$ cat config.mk
export PLATFORM = ihp-sg13g2
export DESIGN_NAME = i2s_dac_transmitter
export DESIGN_NICKNAME = d
export VERILOG_FILES = /design/src/rtl/audio_pkg.sv /design/src/rtl/audio_edge_sync.sv /design/src/rtl/i2s_dac_transmitter.sv
export SDC_FILE = /design/constraint.sdc
export NUM_CORES = 1
export LEC_CHECK = 0
export BUFFER_PORTS_ARGS = -buffer_cell sg13g2_buf_2
export CORE_MARGIN = 35
export CORE_UTILIZATION = 30
export CTS_CLUSTER_DIAMETER = 200
export CTS_CLUSTER_SIZE = 4
export DETAILED_ROUTE_END_ITERATION = 7
export GPL_TIMING_DRIVEN = 0
export HOLD_SLACK_MARGIN = 0.03
export PLACE_DENSITY = 0.57
export SLEW_MARGIN = 5
export SYNTH_ARGS = -nofsm -noshare
export SYNTH_HDL_FRONTEND = slang
export SYNTH_SLANG_ARGS = --single-unit
$ cat constraint.sdc
create_clock -name clk -period 1.66 [get_ports clk]
set_input_delay 0.332 -clock clk [delete_from_list [all_inputs] [get_ports clk]]
set_output_delay 0.332 -clock clk [all_outputs]
set_load 0.05 [all_outputs]
$ cat src/rtl/audio_pkg.sv
// audio_pkg: shared sample width, I2S transmitter state encodings and LRCK polarity for the codec path
package audio_pkg;
  localparam int DEF_SAMPLE_WIDTH = 16;
  localparam logic LEFT = 1'b0;
  localparam logic RIGHT = 1'b1;
  typedef enum logic [1:0] {IDLE, DELAY, SHIFT, PAD} i2s_state_e;
endpackage

$ cat src/rtl/audio_edge_sync.sv
// audio_edge_sync: multi-flop synchronizer plus history flop giving level and one-clk edge strobes
module audio_edge_sync #(
  parameter int STAGES = 2
) (
  input  logic clk,
  input  logic rst,
  input  logic d_i,
  output logic level_o,
  output logic rise_o,
  output logic fall_o
);
  logic [STAGES-1:0] sync_q;
  logic hist_q;
  always_ff @(posedge clk) begin
    if (rst) begin
      sync_q <= '0;
      hist_q <= 1'b0;
    end else begin
      sync_q <= {sync_q[STAGES-2:0], d_i};
      hist_q <= sync_q[STAGES-1];
    end
  end
  assign level_o = sync_q[STAGES-1];
  assign rise_o = ~hist_q & level_o;
  assign fall_o = hist_q & ~level_o;
endmodule

$ cat src/rtl/i2s_dac_transmitter.sv
// i2s_dac_transmitter: stereo word to MSB-first I2S serial data, with BCLK/LRCK from the codec oversampled in clk
module i2s_dac_transmitter
  import audio_pkg::*;
#(
  parameter int SAMPLE_WIDTH = audio_pkg::DEF_SAMPLE_WIDTH,
  parameter int SYNC_STAGES = 2,
  parameter int DATA_DELAY = 1
) (
  input  logic                      clk,
  input  logic                      rst,
  input  logic                      AUD_BCLK,
  input  logic                      AUD_DACLRCK,
  input  logic [2*SAMPLE_WIDTH-1:0] audioIn,
  input  logic                      audio_valid,
  output logic                      sample_req,
  output logic                      underrun,
  output logic                      AUD_DACDAT
);
  localparam int W = SAMPLE_WIDTH;
  localparam int CW = $clog2(W + 1);
  logic bclk_lvl, bclk_rise, bclk_fall, lrck, lrck_rise, lrck_fall, unused_sync;
  logic lrck_prev_q, lrck_edge, latch;
  logic [W-1:0] shreg_q, shreg_d, hold_q, hold_d, word;
  logic [CW-1:0] bit_cnt_q, bit_cnt_d;
  logic dat_q, dat_d, req_q, req_d, und_q, und_d;
  i2s_state_e state_q, state_d;

  audio_edge_sync #(.STAGES(SYNC_STAGES)) u_bclk_sync (
    .clk(clk), .rst(rst), .d_i(AUD_BCLK),
    .level_o(bclk_lvl), .rise_o(bclk_rise), .fall_o(bclk_fall)
  );
  audio_edge_sync #(.STAGES(SYNC_STAGES)) u_lrck_sync (
    .clk(clk), .rst(rst), .d_i(AUD_DACLRCK),
    .level_o(lrck), .rise_o(lrck_rise), .fall_o(lrck_fall)
  );
  assign unused_sync = ^{bclk_lvl, bclk_rise, lrck_rise, lrck_fall};

  assign lrck_edge = bclk_fall && (lrck != lrck_prev_q);
  assign latch = lrck_edge && (lrck == LEFT);
  // the right half always replays the held word so both channels belong to one frame
  assign word = (lrck == RIGHT) ? hold_q : (audio_valid ? audioIn[2*W-1:W] : '0);

  always_comb begin
    state_d = state_q;
    shreg_d = shreg_q;
    hold_d = hold_q;
    bit_cnt_d = bit_cnt_q;
    dat_d = dat_q;
    req_d = latch;
    und_d = latch && !audio_valid;
    if (latch) hold_d = audio_valid ? audioIn[W-1:0] : '0;
    if (lrck_edge && (state_q != IDLE || latch)) begin
      state_d = (DATA_DELAY == 0) ? SHIFT : DELAY;
      shreg_d = (DATA_DELAY == 0) ? (word << 1) : word;
      bit_cnt_d = (DATA_DELAY == 0) ? CW'(1) : '0;
      dat_d = (DATA_DELAY == 0) ? word[W-1] : dat_q;
    end else if (bclk_fall) begin
      if (state_q == DELAY || state_q == SHIFT) begin
        dat_d = shreg_q[W-1];
        shreg_d = shreg_q << 1;
        bit_cnt_d = bit_cnt_q + 1'b1;
        state_d = (bit_cnt_q == CW'(W - 1)) ? PAD : SHIFT;
      end else begin
        dat_d = 1'b0;
      end
    end
  end

  always_ff @(posedge clk) begin
    if (rst) begin
      state_q <= IDLE;
      shreg_q <= '0;
      hold_q <= '0;
      bit_cnt_q <= '0;
      dat_q <= 1'b0;
      req_q <= 1'b0;
      und_q <= 1'b0;
      lrck_prev_q <= LEFT;
    end else begin
      state_q <= state_d;
      shreg_q <= shreg_d;
      hold_q <= hold_d;
      bit_cnt_q <= bit_cnt_d;
      dat_q <= dat_d;
      req_q <= req_d;
      und_q <= und_d;
      if (bclk_fall) lrck_prev_q <= lrck;
    end
  end

  assign AUD_DACDAT = dat_q;
  assign sample_req = req_q;
  assign underrun = und_q;
endmodule

==> Yosys cells after proc, flatten, opt, wreduce, memory -nomap -nowiden <==
Cells that the tools add are included.
{ "totals": {"ff_bits": 48, "elab_cells": 46, "output_inout_bits": 3} }
{ "classes": {"add_sub_neg": 1, "n_eq_ne": 4, "mux": 11, "n_reduce_logical": 14, "bitwise": 4} }
{ "op_table": {"columns": ["op", "count"], "rows": [
  ["2-to-1 mux 16 bit", 6],
  ["AND reduction 2 bit", 3],
  ["nonzero test 2 bit", 3],
  ["adder 5 x 1 -> 5 bit, second input constant", 1],
  ["== test 5 x 4 -> 1 bit, second input constant", 1],
  ["2-to-1 mux 1 bit", 5],
  ["logical AND 1 bit", 4],
  ["NOT 1 bit", 3],
  ["== test 2 x 1 -> 1 bit, second input constant", 1],
  ["== test 2 bit, second input constant", 1],
  ["logical OR 1 bit", 2],
  ["OR reduction 2 bit", 1],
  ["AND 1 bit", 1],
  ["logical NOT 1 bit", 1],
  ["!= test 1 bit", 1]
]} }

==> Depth between registers and ports, before layout <==
Gate-level depths: netlist (run 1).
{ "depth": {"word_depth": 8, "depth_mapped": 7, "ltp_nobuf": 4} }

==> Hierarchy <==
A second synthesis (run 1) with hierarchy kept.
{ "hier_totals": {"hier_cells": 276, "area_unflattened_um2": 4733.2} }
{ "by_module_without_submodules": {"columns": ["module", "instances", "cells_per_inst", "area_per_inst_um2", "seq_area_each_um2"], "rows": [
  ["i2s_dac_transmitter", 1, 258, 4312.2, 2106.5],
  ["audio_edge_sync", 2, 9, 210.5, 147.0]
]} }

==> Least setup slack after synthesis (run 1) <==
Ideal clock, no wire load.
{ "synth_path": {"path_kind": "input to register", "from": "input port audio_valid", "to": "register shreg_q[0]", "cell_stages": 6, "path_slack_ns": 0.636, "arrival_ns": 0.898, "n_path_buf": 2, "cell_sequence": "buf_8 nor2b_2 buf_2 a22oi_1 nand3b_1 a21oi_1"} }
{ "synth_via": {"elab_chain_len": 3} }
{ "synth_rtl": {"columns": ["element", "line", "source"], "rows": [
  ["start: declaration", "i2s_dac_transmitter.sv:14", "input logic audio_valid,"],
  ["2-to-1 mux 16 bit (2 in series)", "i2s_dac_transmitter.sv:41", "assign word = (lrck == RIGHT) ? hold_q : (audio_valid ? audioIn[2*W-1:W] : '0);"],
  ["2-to-1 mux 16 bit", "i2s_dac_transmitter.sv:52", "if (lrck_edge && (state_q != IDLE || latch)) begin"],
  ["end signal: assignment", "i2s_dac_transmitter.sv:81", "shreg_q <= shreg_d;"],
  ["end: declaration", "i2s_dac_transmitter.sv:23", "logic [W-1:0] shreg_q, shreg_d, hold_q, hold_d, word;"]
]} }
No other way between the ends.
A chain may end at the register's enable or synchronous reset.

==> Worst setup path after layout (run 1) <==
{ "layout_path": {"from": "register u_lrck_sync.sync_q[1]", "to": "register shreg_q[7]"} }
{ "layout_via": {"elab_chain_len": 7, "elab_cells_between_ends": 11, "classes_between": "1 x eq/ne; 2 x mux; 1 x bitwise; 7 x reduce/logical"} }
{ "layout_rtl": {"columns": ["element", "line", "source"], "rows": [
  ["start: declaration", "audio_edge_sync.sv:12", "logic [STAGES-1:0] sync_q;"],
  ["start signal: assignment", "audio_edge_sync.sv:19", "sync_q <= {sync_q[STAGES-2:0], d_i};"],
  ["!= test 1 bit", "i2s_dac_transmitter.sv:38", "assign lrck_edge = bclk_fall && (lrck != lrck_prev_q);"],
  ["logical AND 1 bit", "i2s_dac_transmitter.sv:38", null],
  ["logical AND 1 bit", "i2s_dac_transmitter.sv:39", "assign latch = lrck_edge && (lrck == LEFT);"],
  ["logical OR 1 bit", "i2s_dac_transmitter.sv:52", null],
  ["logical AND 1 bit", "i2s_dac_transmitter.sv:52", null],
  ["nonzero test 2 bit (no line)", null, null],
  ["AND reduction 2 bit (no line)", null, null]
]} }
Parallel ways exist; a longest one is shown, timed or not.

==> results of run 1 <==
-- power groups by stage --
stage	Combinational (W)	Clock [W]	Sequential, W
final	0.000103	0.000455	0.00157
after global routing	0.000115	0.000516	0.00156
after CTS	0.000102	0.000476	0.00156
after detailed placement	0.000102	0	0.00159
after global placement	0.0000935	0	0.00159
after floorplan	0.0000521	0	0.00159
-- cell usage after synthesis, drive strengths merged (2+ instances only) --
library cell,count,area share
a21o,2,0.0055
a21oi,37,0.073
a221oi,17,0.054
a22oi,16,0.038
and2,4,0.0079
and3,15,0.042
buf,27,0.073
dfrbpq,48,0.51
inv,16,0.019
nand2,20,0.032
nand2b,2,0.0040
nand3,18,0.036
nand4,3,0.0071
nor2,3,0.0047
nor2b,9,0.021
nor3,21,0.043
o21ai,2,0.0040
or2,2,0.0040
xor2,4,0.013
-- layout make-up --
| class | count | area, sq um | share of cell area |
|---|---|---|---|
| clock buffers | 9 | 131 | 0.0234 |
| inverters | 16 | 87.1 | 0.0156 |
| multi-input cells | 177 | 1810 | 0.324 |
| plain buffers | 27 | 336 | 0.0602 |
| tie cells | 48 | 348 | 0.0624 |
| repair buffers | 62 | 517 | 0.0927 |
| flip-flops and latches | 48 | 2350 | 0.421 |
-- kinds of logic after synthesis --
kind of cell / after synthesis / share of synthesized area
XOR/XNOR: 5 / 0.0158
AND/OR/NAND/NOR: 98 / 0.204
buffers and inverters: 43 / 0.0921
AO/OA/AOI/OAI: 74 / 0.174
other: 1 / 0.00158
flip-flops: 48 / 0.512
-- state kept, by name (all words and copies together) (netlist names) --
name	cells
AUD_DACDAT	1
u_lrck_sync.sync_q	2
u_bclk_sync.hist_q	1
u_bclk_sync.sync_q	2
sample_req	1
lrck_prev_q	1
shreg_q	16
hold_q	16
underrun	1
bit_cnt_q	5
state_q	2
-- worst max-delay path, delay by kind of cell, from the launching register on --
kind / cells / cell delay, ns
buf+inv: 5 / 0.63
compound gates: 2 / 0.35
simple gates: 2 / 0.17
flops: 1 / 0.21
-- stage by stage --
step,power (W),util,setup WS (ns),hold WS [ns],cell area (sq um)
after floorplan,0.00164,-,0.636,0.246,4930
after global placement,0.00168,0.364,0.493,0.250,5270
after global routing,0.00219,0.386,0.0596,0.215,5580
after CTS,0.00214,0.386,0.167,0.234,5580
after detailed placement,0.00169,0.377,0.153,0.248,5450
final,0.00212,0.386,0.182,0.244,5580
-- per-layer routing --
layer	up-vias	share of wire
Metal4	0	0.022
Metal5	-	0
Metal1	1193	-
Metal3	39	0.46
Metal2	1023	0.52
-- how the worst max path moves through the flow --
stage                                      from                        to  slack [ns]  cells past startpoint
4_1_cts        u_lrck_sync.sync_q[1]$_SDFF_PP0_   shreg_q[8]$_SDFFE_PP0P_        0.17                      9
2_1_floorplan                       audio_valid   shreg_q[0]$_SDFFE_PP0P_        0.64                      6
5_1_grt        u_lrck_sync.sync_q[1]$_SDFF_PP0_   shreg_q[8]$_SDFFE_PP0P_        0.06                      9
6_report       u_lrck_sync.sync_q[1]$_SDFF_PP0_   shreg_q[7]$_SDFFE_PP0P_        0.18                      9
3_3_place_gp                        audio_valid  shreg_q[14]$_SDFFE_PP0P_        0.49                      6
3_5_place_dp                        audio_valid  shreg_q[14]$_SDFFE_PP0P_        0.15                      8
==> results.sh, run 1 <==
export IMPL_core_area_sq_um=14500
export IMPL_grt_overflow=0
export IMPL_critical_path_class="flip-flop to flip-flop"
export IMPL_hold_end="u_lrck_sync.sync_q[0]$_SDFF_PP0_"
export IMPL_slew_violations=0
export IMPL_use_metal4=0
export IMPL_tns_ns=0
export IMPL_worstPathRequired_ns=1.78
export IMPL_route_metal3_wl_um=4770
export IMPL_hpwl_um=8640
export IMPL_critPathArrivalTime_ns=1.60
export IMPL_synthFlopType="dfrbpq_1"
export IMPL_ys_warn_count=1
export IMPL_antenna_found_initial=0
export IMPL_vdd_ir_drop_max_uv=4820
export IMPL_cts_buffers=9
export IMPL_ys_ff_latch=48
export IMPL_wl_metal2_um=5450
export IMPL_netlist_area_sq_um=4590
export IMPL_rows=31
export IMPL_remaining_drc_errors=0
export IMPL_crit_chain="buf_8 > buf_1 > nor2b_2 > a21o_1 > buf_2 > buf_8 > buf_1 > a221oi_1 > nor3_1"
export IMPL_drt_total_wl_um=10500
export IMPL_hold_viol_final=0
export IMPL_grt_busiest_layer="Metal2"
export IMPL_post_route_period_util=0.890
export IMPL_internal_power_w=0.00181
export IMPL_cts_tree="done"
export IMPL_die_x_um=194
export IMPL_drtIter0Drc=79
export IMPL_final_cell_mix="dfrbpq_1 (48), tiehi (48), buf_2 (43)"
export IMPL_gp_congestion=0.514
export IMPL_post_cts_repair_setup_buffers=0
export IMPL_cp_end_kind="flip-flop"
export IMPL_finClkSkew_ns=0.00645
export IMPL_power_per_cell_area_nw_per_um2=381
export IMPL_clockRootBuffer="buf_4"
export IMPL_tightestPinTransition_ns=0.242
export IMPL_initial_core_util=0.318
export IMPL_status="finished clean"
export IMPL_routed_wl_metal4_um=231
export IMPL_crit_fanout=8
export IMPL_synth_seq_area_share=0.512
export IMPL_r2r_end="shreg_q[7]$_SDFFE_PP0P_"
export IMPL_netSwitchingFraction=0.149
export IMPL_final_cells=387
export IMPL_cts_sinks=48
export IMPL_worst_r2r_path_depth=9
export IMPL_ctsHoldBuffers=0
export IMPL_dp_cells=378
export IMPL_min_period_ns=1.48
export IMPL_htree_levels=3
export IMPL_slowest_delay_ns=0.22
export IMPL_syn_inst=269
export IMPL_hold_path_startpoint="AUD_DACLRCK"
export IMPL_p_sw_w=0.000315
export IMPL_numPortBuffers=37
export IMPL_grt_pass1_wl_um=16000
export IMPL_p_leak_nw=572
export IMPL_dr_total_vias=2255
export IMPL_ys_types=28
export IMPL_cp_start_kind="flip-flop"
export IMPL_fmax_mhz=677
export IMPL_track_usage=0.0387
export IMPL_viasPerCell=5.83
export IMPL_synthToLayoutAreaGrowth_pct=21.5
export IMPL_rsz0062_at_grt="no"
export IMPL_hp_class="primary input to flip-flop"
export IMPL_wl_per_cell_um=27.0
export IMPL_cap_viol_max_count=0
export IMPL_tap_cells=0
export IMPL_nets=426
export IMPL_setup_viol=0
export IMPL_seq_power_share=0.737
export IMPL_ios=40
export IMPL_dr_pass1_iters=4
export IMPL_synth_avg_cell_area_sq_um=17.1
export IMPL_die_area_sq_um=37500
export IMPL_clk_pin_slew_ns=0.05
export IMPL_cts_resized=0
export IMPL_grt_util_metal3=0.0638
export IMPL_comb_power_share=0.049
export IMPL_ant_nets=0
export IMPL_grt_pass1_vias=2347
export IMPL_cpMaxStageDelayCell="a221oi_1"
export IMPL_layout_drive_gt1_share=0.173
export IMPL_pwr_share_clk=0.214
export IMPL_grt_max_degree=9
export IMPL_clock_latency_ns=0.24
export IMPL_n_antenna_cell=0
export IMPL_r2r_start="u_lrck_sync.sync_q[1]$_SDFF_PP0_"
export IMPL_gr_usage_metal2=0.0940
export IMPL_max_slew_margin=0.904
export IMPL_reg2reg_slack_ns=0.18
export IMPL_drv_fanout=0
export IMPL_clock_path_buffers=2
export IMPL_nFillCells=939
export IMPL_die_y_um=194
export IMPL_hold_depth=2
No activity file was read; power rests on OpenSTA's default activity.
==> run 2, diff against run 1 <==
--- a/config.mk
+++ b/config.mk
@@ -13,7 +13,7 @@
 export DETAILED_ROUTE_END_ITERATION = 7
 export GPL_TIMING_DRIVEN = 0
 export HOLD_SLACK_MARGIN = 0.03
-export PLACE_DENSITY = 0.57
+export PLACE_DENSITY = 0.48
 export SLEW_MARGIN = 5
 export SYNTH_ARGS = -nofsm -noshare
 export SYNTH_HDL_FRONTEND = slang
==> run 2 against run 1 <==
Against the previous run:
- critical path depth stayed put
- clock-buffer cell count is the same
- power is essentially flat
- critical endpoint is now shreg_q[9]$_SDFFE_PP0P_
- sequential share of layout area unchanged
- wire length increased by 3.9%
- combinational power hardly changed
- global-route usage is 0.13 points higher
- worst setup slack got worse by 0.056 ns
- critical path type unchanged
- clock power barely moved
- largest power group unchanged
==> results.sh, run 2 (synthesis gave the netlist of run 1 again) <==
export IMPL_grt_overflow=0
export IMPL_track_usage=0.0400
export IMPL_remaining_drc_errors=0
export IMPL_post_route_period_util=0.924
export IMPL_ctsHoldBuffers=0
export IMPL_vdd_ir_drop_max_uv=2650
export IMPL_tightestPinTransition_ns=0.233
export IMPL_grt_max_degree=9
export IMPL_die_x_um=194
export IMPL_die_area_sq_um=37500
export IMPL_ant_nets=0
export IMPL_viasPerCell=5.76
export IMPL_slew_violations=0
export IMPL_dp_cells=378
export IMPL_nets=426
export IMPL_dr_total_vias=2229
export IMPL_critPathArrivalTime_ns=1.65
export IMPL_p_leak_nw=568
export IMPL_tns_ns=0
export IMPL_status="finished clean"
export IMPL_cts_tree="done"
export IMPL_rsz0062_at_grt="no"
export IMPL_hpwl_um=8930
export IMPL_nFillCells=958
export IMPL_n_antenna_cell=0
export IMPL_hp_class="primary input to flip-flop"
export IMPL_rows=31
export IMPL_cts_buffers=9
export IMPL_finClkSkew_ns=0.00595
export IMPL_fmax_mhz=652
export IMPL_cp_end_kind="flip-flop"
export IMPL_tap_cells=0
export IMPL_initial_core_util=0.318
export IMPL_drv_fanout=0
export IMPL_clockRootBuffer="buf_4"
export IMPL_cap_viol_max_count=0
export IMPL_crit_fanout=8
export IMPL_core_area_sq_um=14500
export IMPL_clk_pin_slew_ns=0.05
export IMPL_drt_total_wl_um=10900
export IMPL_dr_pass1_iters=4
export IMPL_total_power_w=0.00212
export IMPL_clock_latency_ns=0.23
export IMPL_ios=40
export IMPL_antenna_found_initial=0
export IMPL_critical_path_class="flip-flop to flip-flop"
export IMPL_cp_start_kind="flip-flop"
export IMPL_worstPathRequired_ns=1.77
export IMPL_layout_drive_gt1_share=0.173
export IMPL_wl_per_cell_um=28.1
export IMPL_final_cell_mix="dfrbpq_1 (48), tiehi (48), buf_2 (43)"
export IMPL_power_per_cell_area_nw_per_um2=381
export IMPL_top_regs="hold_q: 16 flops, shreg_q: 16 flops, bit_cnt_q: 5 flops"
export IMPL_gp_congestion=0.510
export IMPL_drtIter0Drc=91
export IMPL_post_cts_repair_setup_buffers=0
export IMPL_grt_pass1_vias=2341
export IMPL_cts_resized=0
export IMPL_min_period_ns=1.53
export IMPL_numPortBuffers=37
export IMPL_final_cells=387
export IMPL_setup_viol=0
export IMPL_synthToLayoutAreaGrowth_pct=21.5
export IMPL_hold_viol_final=0
export IMPL_grt_pass1_wl_um=16500
export IMPL_htree_levels=3
export IMPL_max_slew_margin=0.907
export IMPL_die_y_um=194
export IMPL_cts_sinks=48
export IMPL_clock_path_buffers=2
run 2: cell counts in the layout (fill, tap and decap cells not counted):
Identical to the previous run, type by type.
run 2: layout make-up:
type	count	area [sq um]	share of cell area
timing repair buffer	62	517	0.0927
tie	48	348	0.0624
buffer	27	336	0.0602
sequential	48	2350	0.421
multi-input combinational	177	1810	0.324
clock buffer	9	131	0.0234
inverter	16	87.1	0.0156
run 2: critical path, cell delays in order (launching register included):
cell and delay [ns]:
dfrbpq_1 0.21, buf_8 0.09, buf_1 0.20, nor2b_2 0.11
a21o_1 0.12, buf_2 0.12, buf_8 0.10, buf_1 0.14
a221oi_1 0.24, nor3_1 0.08
run 2: layer usage:
layer | global-route usage | vias up | wire (um)
Metal1 | - | 1199 | -
Metal2 | 0.0965 | 1006 | 5790
Metal3 | 0.0665 | 24 | 4910
Metal4 | 0 | 0 | 162
Metal5 | 0 | - | 0
run 2: stage by stage:
step                      utilization  setup WS [ns]  instance area (sq um)  hold slack (ns)
final                           0.386          0.126                   5580            0.238
after floorplan                     -          0.636                   4930            0.246
after global routing            0.386         0.0521                   5580            0.216
after detailed placement        0.377          0.119                   5450            0.250
after global placement          0.364          0.484                   5270            0.251
after CTS                       0.386          0.147                   5580            0.229
run 2: where the power goes:
part	switching [W]	internal (W)	total (W)
clock	0.000255	0.000200	0.000455
sequential	0.00000153	0.00156	0.00157
combinational	0.0000605	0.0000439	0.000104
run 2: final timing paths:
kind,from,end,slack [ns],depth (start not counted)
setup / recovery,u_lrck_sync.sync_q[1]$_SDFF_PP0_,shreg_q[9]$_SDFFE_PP0P_,0.13,9
hold / removal,rst,shreg_q[4]$_SDFFE_PP0P_,0.24,2
setup reg to reg,u_lrck_sync.sync_q[1]$_SDFF_PP0_,shreg_q[9]$_SDFFE_PP0P_,0.13,9
hold reg to reg,u_bclk_sync.sync_q[0]$_SDFF_PP0_,u_bclk_sync.sync_q[1]$_SDFF_PP0_,0.26,1
==> run 3, diff against run 2 <==
--- a/config.mk
+++ b/config.mk
@@ -5,7 +5,7 @@
 export SDC_FILE = /design/constraint.sdc
 export NUM_CORES = 1
 export LEC_CHECK = 0
-export BUFFER_PORTS_ARGS = -buffer_cell sg13g2_buf_2
+export BUFFER_PORTS_ARGS = -buffer_cell sg13g2_buf_4
 export CORE_MARGIN = 35
 export CORE_UTILIZATION = 30
 export CTS_CLUSTER_DIAMETER = 200
==> run 3 against run 2 <==
Against the previous run:
- combinational power grew 17%
- worst setup slack gained 0.039 ns
- clock-buffer cell count is the same
- sequential cell count is the same
- sequential share of layout area shrank 1.5 points
- power grew 0.73%
- via count shrank 0.90%
- critical endpoint unchanged
- largest cell class unchanged
- highest routed layer unchanged
==> results.sh, run 3 (synthesis gave the netlist of run 1 again) <==
export IMPL_status="finished clean"
export IMPL_n_antenna_cell=0
export IMPL_clock_path_buffers=2
export IMPL_crit_fanout=8
export IMPL_place_area_sq_um=5650
export IMPL_vdd_ir_drop_max_uv=2830
export IMPL_hpwl_um=8970
export IMPL_seq_area_sq_um=2350
export IMPL_grt_max_degree=9
export IMPL_final_cells=387
export IMPL_cpMaxStageDelayCell="a221oi_1"
export IMPL_layout_drive_gt1_share=0.173
export IMPL_ctsHoldBuffers=0
export IMPL_highest_layer="Metal4"
export IMPL_clk_pin_slew_ns=0.05
export IMPL_routed_wl_metal4_um=135
export IMPL_multi_input_area_sq_um=1810
export IMPL_pre_cts_ws_ns=0.134
export IMPL_fmax_mhz=669
export IMPL_antenna_found_initial=0
export IMPL_die_area_sq_um=37500
export IMPL_nets=426
export IMPL_die_x_um=194
export IMPL_cp_end_kind="flip-flop"
export IMPL_hold_viol_final=0
export IMPL_p_leak_nw=563
export IMPL_track_usage=0.0404
export IMPL_clock_latency_ns=0.23
export IMPL_drv_fanout=0
export IMPL_initial_core_util=0.318
export IMPL_max_slew_margin=0.908
export IMPL_clockRootBuffer="buf_4"
export IMPL_crit_chain="buf_8 > buf_1 > nor2b_2 > a21o_1 > buf_2 > buf_8 > buf_1 > a221oi_1 > nor3_1"
export IMPL_slew_violations=0
export IMPL_rows=31
export IMPL_grt_pass1_vias=2401
export IMPL_route_metal3_wl_um=4980
export IMPL_cts_buffers=9
export IMPL_grt_pass1_wl_um=16500
export IMPL_gp_congestion=0.511
export IMPL_wl_metal2_um=5710
export IMPL_min_period_ns=1.49
export IMPL_nFillCells=935
export IMPL_drt_total_wl_um=10800
export IMPL_dr_pass1_iters=4
export IMPL_remaining_drc_errors=0
export IMPL_setup_viol=0
export IMPL_htree_levels=3
export IMPL_hp_class="primary input to flip-flop"
export IMPL_tns_ns=0
export IMPL_wl_per_cell_um=28.0
export IMPL_critPathArrivalTime_ns=1.61
export IMPL_ant_nets=0
export IMPL_numPortBuffers=37
export IMPL_rsz0062_at_grt="no"
export IMPL_tap_cells=0
export IMPL_worst_path_buf_inv=5
export IMPL_worstPathRequired_ns=1.77
export IMPL_cts_sinks=48
export IMPL_tightestPinTransition_ns=0.231
export IMPL_ios=40
export IMPL_dp_cells=378
export IMPL_timing_final_ws_setup_ns=0.166
export IMPL_top_regs="hold_q: 16 flops, shreg_q: 16 flops, bit_cnt_q: 5 flops"
export IMPL_slowest_delay_ns=0.22
export IMPL_viasPerCell=5.71
export IMPL_finClkSkew_ns=0.00447
export IMPL_cp_top_family="buffers and inverters"
export IMPL_total_power_w=0.00214
export IMPL_critical_path_class="flip-flop to flip-flop"
export IMPL_cap_viol_max_count=0
export IMPL_final_cell_mix="dfrbpq_1 (48), tiehi (48), buf_4 (48)"
export IMPL_drtIter0Drc=129
export IMPL_post_cts_repair_setup_buffers=0
export IMPL_post_route_period_util=0.900
export IMPL_cts_tree="done"
export IMPL_synthToLayoutAreaGrowth_pct=25.9
export IMPL_cts_resized=0
export IMPL_dr_total_vias=2209
export IMPL_stdcell_area_sq_um=5780
export IMPL_grt_overflow=0
export IMPL_power_per_cell_area_nw_per_um2=370
export IMPL_cp_start_kind="flip-flop"
export IMPL_die_y_um=194
export IMPL_core_area_sq_um=14500
==> run 3: cell types whose count changed in the layout (fill, tap and decap cells not counted) <==
cell   previous run  this run
buf_4            11        48
buf_2            43         6
==> run 3: path summary, 6_finish.rpt <==
check	startpoint	end	slack (ns)	depth (start not counted)
max reg2reg	u_lrck_sync.sync_q[1]$_SDFF_PP0_	shreg_q[9]$_SDFFE_PP0P_	0.17	9
max	u_lrck_sync.sync_q[1]$_SDFF_PP0_	shreg_q[9]$_SDFFE_PP0P_	0.17	9
min reg2reg	u_bclk_sync.sync_q[0]$_SDFF_PP0_	u_bclk_sync.sync_q[1]$_SDFF_PP0_	0.26	1
min	rst	shreg_q[4]$_SDFFE_PP0P_	0.25	2
==> run 3: layout make-up <==
class,count,share of cell area
Sequential cell,48,0.407
Buffer,27,0.0581
Tie cell,48,0.0603
Multi-Input combinational cell,177,0.313
Timing Repair Buffer,62,0.124
Clock buffer,9,0.0226
Inverter,16,0.0151
==> run 3: per-stage QoR <==
stage,utilization,hold WS (ns)
6_report,0.400,0.246
5_1_grt,0.400,0.209
4_1_cts,0.400,0.230
3_5_place_dp,0.391,0.250
3_3_place_gp,0.378,0.249
2_1_floorplan,-,0.246
==> run 3: where the power goes <==
part | switching (W) | total, W | internal, W
registers | 0.00000143 | 0.00157 | 0.00156
clock network | 0.000252 | 0.000453 | 0.000200
logic | 0.0000610 | 0.000122 | 0.0000611
total | 0.000315 | 0.00214 | 0.00182
==> run 3: metal layers <==
layer / vias to the layer above / track usage
Metal1: 1195 / -
Metal2: 987 / 0.0951
Metal3: 27 / 0.0690
Metal4: 0 / 0
Metal5: - / 0
==> run 3: worst register-to-register path, stage delays in order (launching register included) <==
cell	delay, ns
dfrbpq_1	0.21
buf_8	0.09
buf_1	0.19
nor2b_2	0.11
a21o_1	0.13
buf_2	0.13
buf_8	0.10
buf_1	0.15
a221oi_1	0.22
nor3_1	0.07
